**config.mk**
```make
export PLATFORM = asap7
export DESIGN_NAME = icache_axi_rd_bridge
export DESIGN_NICKNAME = d
export VERILOG_FILES = /design/src/rtl/axi_pkg.sv /design/src/rtl/icache_axi_rd_bridge.sv
export SDC_FILE = /design/constraint.sdc
export NUM_CORES = 1
export LEC_CHECK = 0
export ABC_CLOCK_PERIOD_IN_PS = 235
export BUFFER_PORTS_ARGS = -buffer_cell BUFx2_ASAP7_75t_R
export CAP_MARGIN = 10
export CORE_MARGIN = 1.2
export CORE_UTILIZATION = 52
export CORNER = TC
export DETAILED_ROUTE_END_ITERATION = 8
export GPL_ROUTABILITY_DRIVEN = 0
export PLACE_DENSITY = 0.82
export SYNTH_ARGS = -nofsm -noshare
export SYNTH_HDL_FRONTEND = slang
export SYNTH_SLANG_ARGS = --single-unit
```
**constraint.sdc**
```tcl
# times in ps, capacitances in fF
create_clock -name clk -period 235 [get_ports clk]
set_input_delay 23.5 -clock clk [delete_from_list [all_inputs] [get_ports clk]]
set_output_delay 23.5 -clock clk [all_outputs]
set_load 3 [all_outputs]
```
**src/rtl/axi_pkg.sv**
```systemverilog
// Shared AXI4 read-channel constants and refill-bridge state encodings.
package axi_pkg;

  localparam logic [1:0] BURST_INCR = 2'b01;
  localparam logic [2:0] SIZE_4B    = 3'b010;
  localparam logic [1:0] RESP_OKAY  = 2'b00;
  localparam logic [3:0] CACHE_NONE = 4'b0000;
  localparam logic [2:0] PROT_INSN  = 3'b100;

  localparam int         LINE_BEATS = 4;
  localparam logic [7:0] LEN_LINE   = 8'd3;

  typedef enum logic [1:0] {
    IDLE = 2'd0,
    AR   = 2'd1,
    R    = 2'd2,
    DONE = 2'd3
  } state_t;

endpackage

```
**src/rtl/icache_axi_rd_bridge.sv**
```systemverilog
// I-cache refill responder: one 4-beat AXI4 INCR read per miss, assembled
// into a 128-bit line and handed back with a single-cycle ret_valid pulse.
module icache_axi_rd_bridge
  import axi_pkg::*;
#(
  parameter int              ID_W = 4,
  parameter logic [ID_W-1:0] ARID = '0
) (
  input  logic            clk,
  input  logic            rst,
  input  logic            rd_req,
  input  logic [31:0]     rd_addr,
  output logic            ret_valid,
  output logic [127:0]    ret_data,
  output logic [ID_W-1:0] arid,
  output logic [31:0]     araddr,
  output logic [7:0]      arlen,
  output logic [2:0]      arsize,
  output logic [1:0]      arburst,
  output logic [3:0]      arcache,
  output logic [2:0]      arprot,
  output logic            arvalid,
  input  logic            arready,
  input  logic [ID_W-1:0] rid,
  input  logic [31:0]     rdata,
  input  logic [1:0]      rresp,
  input  logic            rlast,
  input  logic            rvalid,
  output logic            rready,
  output logic            err
);

  localparam logic [1:0] LAST_BEAT = 2'(LINE_BEATS - 1);

  state_t     state, state_n;
  logic [1:0] cnt;
  logic       beat;
  logic       beat_err;

  // Line offset bits are irrelevant: bursts are always line-aligned.
  logic unused_offset;
  assign unused_offset = ^rd_addr[3:0];

  assign arid    = ARID;
  assign arlen   = LEN_LINE;
  assign arsize  = SIZE_4B;
  assign arburst = BURST_INCR;
  assign arcache = CACHE_NONE;
  assign arprot  = PROT_INSN;

  assign arvalid   = (state == AR);
  assign rready    = (state == R);
  assign ret_valid = (state == DONE);

  assign beat     = rready && rvalid;
  assign beat_err = (rresp != RESP_OKAY) || (rid != ARID) || (rlast != (cnt == LAST_BEAT));

  always_comb begin
    state_n = state;
    case (state)
      IDLE:    if (rd_req) state_n = AR;
      AR:      if (arready) state_n = R;
      R:       if (beat && cnt == LAST_BEAT) state_n = DONE;
      DONE:    state_n = IDLE;
      default: state_n = IDLE;
    endcase
  end

  always_ff @(posedge clk) begin
    if (rst) begin
      state    <= IDLE;
      cnt      <= 2'd0;
      araddr   <= 32'd0;
      ret_data <= 128'd0;
      err      <= 1'b0;
    end else begin
      state <= state_n;
      if (state == IDLE && rd_req) begin
        araddr <= {rd_addr[31:4], 4'b0000};
        cnt    <= 2'd0;
      end
      // Completion is counted on accepted beats only; rlast is merely checked.
      if (beat) begin
        ret_data[{cnt, 5'd0} +: 32] <= rdata;
        cnt                         <= cnt + 2'd1;
        if (beat_err) err <= 1'b1;
      end
    end
  end

endmodule
```
==> impl_results.md, run 1 <==
* Outcome: complete, but fails checks
* Violated checks: setup timing
* Global-route wire length before repair at around 3900 µm
* Setup violations, final at between 90 and 100
* # Max-Cap Violations at 0
* # IOs at ~260
* Part of the power in registers at 0.435
* WL M3 at around 1200 µm
* Drt wl/cell at roughly 2.1 µm
* CP Cell Sequence: BUFx3 -> BUFx6f -> OR4x2 -> BUFx10 -> OAI21x1
* Share of layout cells above drive strength 1 at 0.424
* Slowest cell on the critical path: DFFHQNx1
* Min cycle time layout at about 240 ps
* Avg Vias per Cell at 6.58
* Slew @ Worst Pin at between 150 and 200 ps
* Placed Area at about 120 µm²
* FF+latch count, synth at between 150 and 200
* Gate power share at 0.115
* Hpwl dp at between 1500 and 2000 µm
* CTS tree: built
* Layout area overhead at 35.4%
* FP Rows at 50
* Chip Width at approximately 16 µm
* Leakage at about 0.14 µW
* Post-synthesis sequential area ratio at 0.475
* Sw frac at 0.224
* Data arrival time of the critical path at 310 ps
* H-tree Lvls at 4
* DR WL M4 at between 300 and 400 µm
* Antenna viol nets, final at 0
* Vias in the first global route at 7610
* GR Overflow Total at 0
* Clock power share at 0.450
* M2 wire length at 909 µm
* DR iter-0 viols at between 100 and 150
* CP peak stage delay at around 63 ps
* Final Hold Fails at 0
* Drc violations at 0
* Vias at around 8.1k
* Final Max Slew Viols at 0
* Startpoint types: register
* Layout Nets at 1202
* Finished Layout Cells at roughly 1.2k
* First-pass DRT Iterations at 3
* CTS max path bufs at 2
* Final period util at 1.03
* P_int at ~1500 µW
* RSZ-0062 raised after global routing: yes
* DP Cell Count at ~1.1k
* Post-Syn Area at just under 100 µm²
* Latest clock arrival within the worst-skew pair at ~84 ps
* Critical Path RT at approximately 300 ps
* Design Area, Final at roughly 130 µm²
* IO buf count at around 230
* Yosys warning count at 1
* Die area at approximately 260 µm²
* Skew final at around 4.7 ps
* Fmax at slightly above 4000 MHz
* Core area at about 190 µm²
* Relative slew slack at 0.528
* Worst VDD drop at 7.91 mV
* Crit-path max FO at 10
* Final core utilization at 0.723
* TritonCTS Buffers at 17
* Initial Util at 0.534
* Pwr/cell area at ~15000 mW/mm²
* CP Class: register to register
* All-Layer GR Usage at 0.115
* Root Buffer: BUFx4
* Largest net degree at the start of global routing at 127
* DRT Wirelength at 2620 µm
* Worst-path clk slew at between 15 and 20 ps
* # diodes at 0
* Number of distinct library cells after synthesis at 24
* Crit. End Element: register
* Gate Count Post-Synth at about 800
* CTS Sinks at 161
* Hold Crit Class: primary input to register
* Avg Cell Area, Syn at 0.126 µm²
* P_sw at approximately 440 µW
* Chip height at approximately 16 µm
* Setup WS post-layout at -7.21 ps
* Post-place setup slack at -3.83 ps
==> kinds of logic after synthesis <==
| kind of cell | count (synthesis) | share of synthesized area |
|---|---|---|
| other | 2 | 0.000884 |
| AO/OA/AOI/OAI | 162 | 0.191 |
| flip-flops | 161 | 0.475 |
| AND/OR/NAND/NOR | 213 | 0.190 |
| XOR/XNOR | 1 | 0.00177 |
| buffers and inverters | 248 | 0.142 |
==> cells in the mapped netlist, drive strengths merged <==
| library cell | number | share of area |
|---|---|---|
| TIEHI | 1 | 0.00044 |
| OAI21 | 128 | 0.15 |
| BUF | 85 | 0.069 |
| NOR2 | 2 | 0.0018 |
| OR2 | 29 | 0.026 |
| OA21 | 2 | 0.0021 |
| OR3 | 131 | 0.12 |
| AND4 | 2 | 0.0021 |
| DFFHQN | 161 | 0.47 |
| OR4 | 5 | 0.0052 |
| OA211 | 30 | 0.035 |
| AND5 | 2 | 0.0024 |
| AND2 | 3 | 0.0027 |
| AND3 | 3 | 0.0027 |
| XNOR2 | 1 | 0.0018 |
| OR5 | 1 | 0.0012 |
| NAND2 | 35 | 0.031 |
| INV | 163 | 0.073 |
| TIELO | 1 | 0.00044 |
| AOI21 | 2 | 0.0024 |
==> area by class of cell <==
class	count	area [µm²]
clock buffers	29	6.36
clock inverters	2	0.146
fillers	854	51.2
inverters	163	7.22
multi-input cells	376	38.3
flip-flops and latches	161	47.0
well taps	100	2.92
tie cells	28	1.22
repair buffers	379	30.9
==> power groups by stage <==
| stage | logic, µW | registers [µW] | clock network [µW] |
|---|---|---|---|
| floorplan | 135 | 872 | 0 |
| global placement | 177 | 874 | 0 |
| detailed placement | 178 | 874 | 0 |
| CTS | 215 | 847 | 879 |
| global route | 232 | 846 | 902 |
| finish | 224 | 847 | 875 |
==> through the flow <==
step / total power [µW] / hold slack (ps) / setup TNS [ps]
after floorplan: 1010 / 45.2 / 0
after global placement: 1050 / 43.7 / -12.2
after detailed placement: 1050 / 44.2 / -23.4
after CTS: 1940 / 5.44 / -71.3
after global routing: 1980 / 3.14 / -695
final: 1950 / 8.05 / -311
==> state kept, by name, indices dropped and copies added (netlist names) <==
signal    cells
state         2
cnt           2
err           1
ret_data    128
araddr       28
==> critical path: cells and delay by family (launching register included) <==
kind	cells	cell delay [ps]
and+or+nand+nor	1	60
DFF	1	63
buffers and inverters	3	83
AOI/OAI and AO/OA	1	15
==> final timing paths <==
path / startpoint / to / slack [ps] / cells past startpoint
worst min register to register: ret_data[126] / ret_data[126] / 63 / 2
worst max register to register: state[1] / ret_data[12] / -7 / 5
worst max-delay path: state[1] / ret_data[12] / -7 / 5
worst min-delay path: rd_addr[27] / araddr[27] / 8 / 4
==> layer usage <==
layer	track usage	vias to the layer above	share of wire
M1	-	3119	-
M4	0.0543	137	0.14
M6	0	0	0
M7	0	-	0
M3	0.219	659	0.47
M2	0.253	4226	0.35
M5	0.0395	0	0.045
==> cell usage in the layout (no fill, tap or decap), types with 3 or more instances in the layout <==
cell type,n
BUFx3,16
BUFx2,330
OR4x2,3
BUFx6f,26
OR3x1,131
BUFx12f,3
INVx1,160
NAND2x1,34
OR2x2,29
TIEHIx1,5
BUFx10,24
AND3x1,3
BUFx24,4
TIELOx1,23
DFFHQNx1,160
OA211x2,30
OAI21x1,128
BUFx4f,3
==> timing repair <==
action                                 4_1_cts  5_1_grt
resized for setup                           15       35
endpoints found under the hold margin      161        0
setup endpoints to repair                   80      136
hold buffers                               102        0
cloned                                       0       10
setup buffers                                5        3
pin swaps                                   19       23
Power figures use the tool's default switching activity.
==> run 2, diff against run 1 <==
- CORE_UTILIZATION: 52 -> 53
- CTS_BUF_LIST: unset -> BUFx2_ASAP7_75t_R
- GPL_TIMING_DRIVEN: unset -> 0
- PLACE_DENSITY: 0.82 -> 0.84
- SKIP_CTS_REPAIR_TIMING: unset -> 1
==> run 2 against run 1 <==
- the flow still finishes with violations (setup timing)
- flip-flop and latch count did not move
- clock power fell by 56%
- non-clock buffer count rose by 132
- fmax fell by 2.1%
- die area fell by 1.6%
- combinational power rose by 17%
- cell area rose by 5.4%
- largest cell class unchanged
==> impl_results.md, run 2 (synthesis gave the netlist of run 1 again) <==
* Outcome: complete, but fails checks
* Violated checks: setup timing
* Setup violations, final at 138 (+50%)
* TritonCTS Buffers at 17 (unchanged)
* Crit-path max FO at 8 (-2)
* Crit. End Element: register
* Worst-path clk slew at 48 ps (+32 ps)
* Final core utilization at 0.769 (+0.0454)
* # IOs at 264 (unchanged)
* Vias in the first global route at 7067 (-7.1%)
* M2 wire length at 967 µm (+6.4%)
* Vias at 8841 (+8.6%)
* Most frequent cells in the layout: BUFx2 (462), INVx1 (160), DFFHQNx1 (160)
* Commonest non-fill, non-tap cell in the layout: BUFx2
* Chip Width at 16.1 µm (-0.80%)
* Pwr/cell area at 10500 mW/mm² (-28%)
* Final Max Slew Viols at 0 (unchanged)
* GR Overflow Total at 0 (unchanged)
* CTS Sinks at 161 (unchanged)
* Final period util at 1.05 (+0.0218)
* CP Class: register to register
* CTS max path bufs at 2 (unchanged)
* IO buf count at 231 (unchanged)
* DRT Wirelength at 2940 µm (+12%)
* RSZ-0062 raised after global routing: yes
* Leakage at 0.154 µW (+8.6%)
* Latest clock arrival within the worst-skew pair at 87 ps (+3 ps)
* Startpoint types: register
* Die area at 258 µm² (-1.6%)
* DR WL M4 at 417 µm (+12%)
* Chip height at 16.1 µm (-0.80%)
* Layout Nets at 1334 (+11%)
* First-pass DRT Iterations at 4 (+1)
* Avg Vias per Cell at 6.45 (-1.9%)
* Initial Util at 0.539 (+0.00424)
* Setup WS post-layout at -12.3 ps (-5.13 ps)
* Critical Path RT at 302 ps (about the same)
* Hpwl dp at 1890 µm (+12%)
* Largest register by flop count: ret_data
* Layout area overhead at 42.8%
* Drt wl/cell at 2.14 µm (+1.2%)
* # diodes at 0 (unchanged)
* Final-layout fill cell count at 826 (-3.3%)
* H-tree Lvls at 4 (unchanged)
* FP Rows at 50 (unchanged)
* Data arrival time of the critical path at 314 ps (+4 ps)
* CTS tree: built
* Slew @ Worst Pin at 77.5 ps (-73.5 ps)
* Hold_ws at 6.62 ps (-1.42 ps)
* Relative slew slack at 0.758 (+0.230)
* Root Buffer: BUFx2
* Finished Layout Cells at 1370 (+11%)
* Fmax at 4040 MHz (-2.1%)
* Worst VDD drop at 4.68 mV (-41%)
* WL M3 at 1440 µm (+17%)
* Skew final at 10.3 ps (+5.67 ps)
* DR iter-0 viols at 137 (-4.2%)
* Max reg flops at 128 (unchanged)
* Largest registers: ret_data (128), araddr (28)
* Global-route wire length before repair at 3730 µm (-4.1%)
* All-Layer GR Usage at 0.113 (-0.00197)
* Share of layout cells above drive strength 1 at 0.484 (+0.0598)
* Core area at 184 µm² (-0.79%)
* Final Hold Fails at 0 (unchanged)
* Drc violations at 0 (unchanged)
* Largest net degree at the start of global routing at 17 (-87%)
* Hold Crit Class: primary input to register
* Min cycle time layout at 247 ps (+5.13 ps)
* DP Cell Count at 1144 (+5.2%)
* Setup TNS at -696 ps (-385 ps)
* # Max-Cap Violations at 0 (unchanged)
* Antenna viol nets, final at 0 (unchanged)
run 2: cell count changes in the layout (fill, tap and decap cells not counted), sizes merged:
cell and change:
BUF +120, INV +12
run 2: power breakdown:
part           internal (µW)  switching (µW)
clock                   94.1             293
combinational            129             134
sequential               829            6.96
total                   1050             434
run 2: critical path, stage by stage, from the launching register on:
cell      delay [ps]
DFFHQNx1          62
BUFx6f            25
NAND2x1           18
OR4x2             55
BUFx6f            27
BUFx6f            23
OAI21x1           12
run 2: final cells by class:
| cell class | instances | area, µm² | share of cell area |
|---|---|---|---|
| Timing Repair Buffer | 428 | 33.5 | 0.237 |
| Buffer | 83 | 9.03 | 0.0639 |
| Inverter | 163 | 7.22 | 0.0511 |
| Multi-Input combinational cell | 376 | 38.2 | 0.271 |
| Sequential cell | 161 | 47.0 | 0.332 |
| Clock inverter | 14 | 0.977 | 0.00692 |
| Tap cell | 100 | 2.92 | 0.0206 |
| Clock buffer | 17 | 1.24 | 0.00877 |
| Tie cell | 28 | 1.22 | 0.00867 |
run 2: path summary, 6_finish.rpt:
kind,startpoint,to,slack (ps),cells past startpoint
worst min-delay path,rdata[22],ret_data[118],7,5
worst min register to register,ret_data[78],ret_data[78],61,2
worst max-delay path,state[0],ret_data[116],-12,6
worst max register to register,state[0],ret_data[116],-12,6
run 2: metrics by stage:
| step | power [µW] | setup WS [ps] | instance area, µm² |
|---|---|---|---|
| finish | 1490 | -12.3 | 141 |
| global route | 1520 | -21.1 | 141 |
| CTS | 1410 | -18.8 | 122 |
| detailed placement | 1070 | -8.67 | 120 |
| global placement | 1060 | -5.69 | 120 |
| floorplan | 1010 | 13.5 | 100 |
run 2: per-layer routing:
metal  track usage  share of wire  vias to the layer above
M6               0              0                        0
M4          0.0531           0.14                      143
M3           0.210           0.49                      755
M7               0              0                        -
M1               -              -                     3383
M5          0.0323          0.039                        0
M2           0.260           0.33                     4560
==> run 3, diff against run 2 <==
- ABC_AREA: unset -> 1
- CORE_ASPECT_RATIO: unset -> 0.75
- CORE_UTILIZATION: 53 -> 55
- CTS_CLUSTER_SIZE: unset -> 14
==> run 3 against run 2 <==
- the run still ends with setup timing unresolved
- non-clock buffer count grew 53
- combinational power grew 24%
- final cell count rose by 13%
- count of clock-buffer cells in the layout is the same
- synthesized cell count up 19%
- routed wire length up 19%
- critical path type unchanged
- critical endpoint is now ret_data[107]
- largest cell class is now multi-input combinational cells
==> impl_results.md, run 3 <==
* Design Area, Final at 160 µm² (+13%)
* Power, Total at 1630 µW (+10%)
* Chip height at 15.0 µm (-6.3%)
* Layout Nets at 1517 (+14%)
* Hold Crit Class: primary input to register
* Chip Width at 19.3 µm (+20%)
* # diodes at 0 (unchanged)
* Placed Area at 139 µm² (+16%)
* Crit-path max FO at 10 (+2)
* CTS tree: built
* Finished Layout Cells at 1546 (+13%)
* Setup WS post-layout at -48.6 ps (-36.2 ps)
* M2 wire length at 1150 µm (+19%)
* Relative slew slack at 0.742 (-0.0159)
* Post-synthesis sequential area ratio at 0.400 (-0.0743)
* Hold_ws at 5.22 ps (-1.41 ps)
* Die area at 290 µm² (+12%)
* H-tree Lvls at 4 (unchanged)
* CTS Sinks at 161 (unchanged)
* Drt wl/cell at 2.27 µm (+5.8%)
* Post-Syn Area at 117 µm² (+19%)
* Drc violations at 0 (unchanged)
* Crit. End Element: register
* Largest register by flop count: ret_data
* # Max-Cap Violations at 0 (unchanged)
* Core area at 209 µm² (+14%)
* Pwr/cell area at 10200 mW/mm² (-2.7%)
* Post-place setup slack at -48.7 ps (-40.0 ps)
* Hpwl dp at 2190 µm (+16%)
* Synth area leader: DFFHQNx1
* Async set or reset register ratio after synthesis at 0 (unchanged)
* # IOs at 264 (unchanged)
* DP Cell Count at 1283 (+12%)
* Final-layout fill cell count at 919 (+11%)
* Multi-input gate area at 53.1 µm² (+39%)
* Most frequent cell after synthesis: INVx1
* CTS max path bufs at 2 (unchanged)
* First-pass DRT Iterations at 4 (unchanged)
* Max reg flops at 128 (unchanged)
* CP bufs+invs at 3 (unchanged)
* Share of layout cells above drive strength 1 at 0.439 (-0.0448)
* Worst-path clk slew at 54 ps (+6 ps)
* RSZ-0062 raised after global routing: yes
* Avg Vias per Cell at 6.71 (+4.0%)
* Worst VDD drop at 4.59 mV (-2.0%)
* GR Overflow Total at 0 (unchanged)
* Min cycle time layout at 284 ps (+36.2 ps)
* CP Cell Sequence: INVx2 -> NAND2x2 -> NOR2x2 -> NAND2x2 -> BUFx6f -> BUFx3 -> AND2x2 -> NOR2x1
* Antenna viol nets, final at 0 (unchanged)
* Most common flop cell mapped by yosys: DFFHQNx1
* All-Layer GR Usage at 0.117 (+0.00436)
* Slowest cell on the critical path: DFFHQNx1
* CP Class: register to register
* CP dominant cell by count: NAND2x2
* Leakage at 0.154 µW (-0.48%)
* Slew @ Worst Pin at 82.6 ps (+5.10 ps)
* Commonest non-fill, non-tap cell in the layout: BUFx2
* Gate Count Post-Synth at 934 (+19%)
* DR WL M4 at 477 µm (+14%)
* Global-route wire length before repair at 4290 µm (+15%)
* Number of distinct library cells after synthesis at 25 (+4.2%)
* Violated checks: setup timing
* Critical Path RT at 325 ps (+23 ps)
* Synth cell count leaders: INVx1 (198), DFFHQNx1 (161), AOI21x1 (127)
* Setup violations, final at 159 (+15%)
* Final Max Slew Viols at 0 (unchanged)
* Outcome: complete, but fails checks
* Layout area overhead at 36.2%
* Avg Cell Area, Syn at 0.126 µm² (about the same)
* Yosys warning count at 1 (unchanged)
* Data arrival time of the critical path at 373 ps (+59 ps)
* Top-area cell type share of the netlist area at 0.400 (-0.0743)
* Vias in the first global route at 8191 (+16%)
* CP top delay family: simple AND/OR/NAND/NOR gates
* Startpoint types: register
* Root Buffer: BUFx2
* DRT Wirelength at 3510 µm (+19%)
* Final Hold Fails at 0 (unchanged)
* Initial Util at 0.562 (+0.0239)
* Final period util at 1.21 (+0.154)
* Sequential Area at 47.0 µm² (unchanged)
* TritonCTS Buffers at 17 (unchanged)
* Largest net degree at the start of global routing at 17 (unchanged)
* Latest clock arrival within the worst-skew pair at 91 ps (+4 ps)
* FP Rows at 46 (-8.0%)
* CP peak stage delay at 78 ps (+16 ps)
* FF+latch count, synth at 161 (unchanged)
* DR iter-0 viols at 216 (+58%)
* Fmax at 3530 MHz (-13%)
* Largest registers: ret_data (128), araddr (28)
* Most frequent cells in the layout: BUFx2 (536), INVx1 (196), DFFHQNx1 (160)
* Top cells by area, synth: DFFHQNx1 (40%), AOI21x1 (13%), OAI21x1 (9.3%)
* Vias at 10.4k (+17%)
* IO buf count at 231 (unchanged)
* WL M3 at 1740 µm (+21%)
* Skew final at 10.7 ps (+0.324 ps)
==> run 3: worst paths after layout <==
path	depth (start not counted)	endpoint	from	slack [ps]
min reg2reg	1	araddr[16]	araddr[16]	52
min	5	ret_data[8]	rvalid	5
max	8	ret_data[107]	state[1]	-49
max reg2reg	8	ret_data[107]	state[1]	-49
==> run 3: metrics by stage <==
stage / util / TNS, ps
floorplan: - / -768
global placement: 0.665 / -4801
detailed placement: 0.665 / -5021
CTS: 0.680 / -6644
global route: 0.766 / -6497
finish: 0.766 / -5445
==> run 3: cell families (layout without fill, tap and decap cells) <==
| group | after synthesis | in the layout | synth area share |
|---|---|---|---|
| buffers and inverters | 301 | 795 | 0.146 |
| AOI/OAI and AO/OA | 289 | 289 | 0.271 |
| and+or+nand+nor | 180 | 180 | 0.180 |
| DFF | 161 | 161 | 0.400 |
| other | 2 | 28 | 0.000746 |
| xor gates and xnor gates | 1 | 1 | 0.00137 |
==> run 3: report_power, final <==
group | total, µW | internal (µW) | switching (µW)
Clock | 460 | 114 | 346
Sequential | 849 | 832 | 16.9
Combinational | 325 | 136 | 189
Total | 1630 | 1080 | 552
==> run 3: area by class of cell <==
class	instances	area share
Sequential cell	161	0.294
Timing Repair Buffer	463	0.212
Clock inverter	15	0.0122
Multi-Input combinational cell	470	0.333
Clock buffer	17	0.00776
Tap cell	92	0.0168
Tie cell	28	0.00767
Buffer	101	0.0618
Inverter	199	0.0548
==> run 3: worst min-delay path: cells and delay by family <==
kind | cells | cell delay [ps]
buffers and inverters | 3 | 55
AOI/OAI and AO/OA | 1 | 9
and+or+nand+nor | 1 | 26
==> run 3: per-layer routing <==
layer	vias up	global-route usage	part of all wire
M1	3916	-	-
M2	5419	0.284	0.33
M3	874	0.210	0.50
M4	171	0.0493	0.14
M5	0	0.0342	0.041
M6	0	0	0
M7	-	0	0
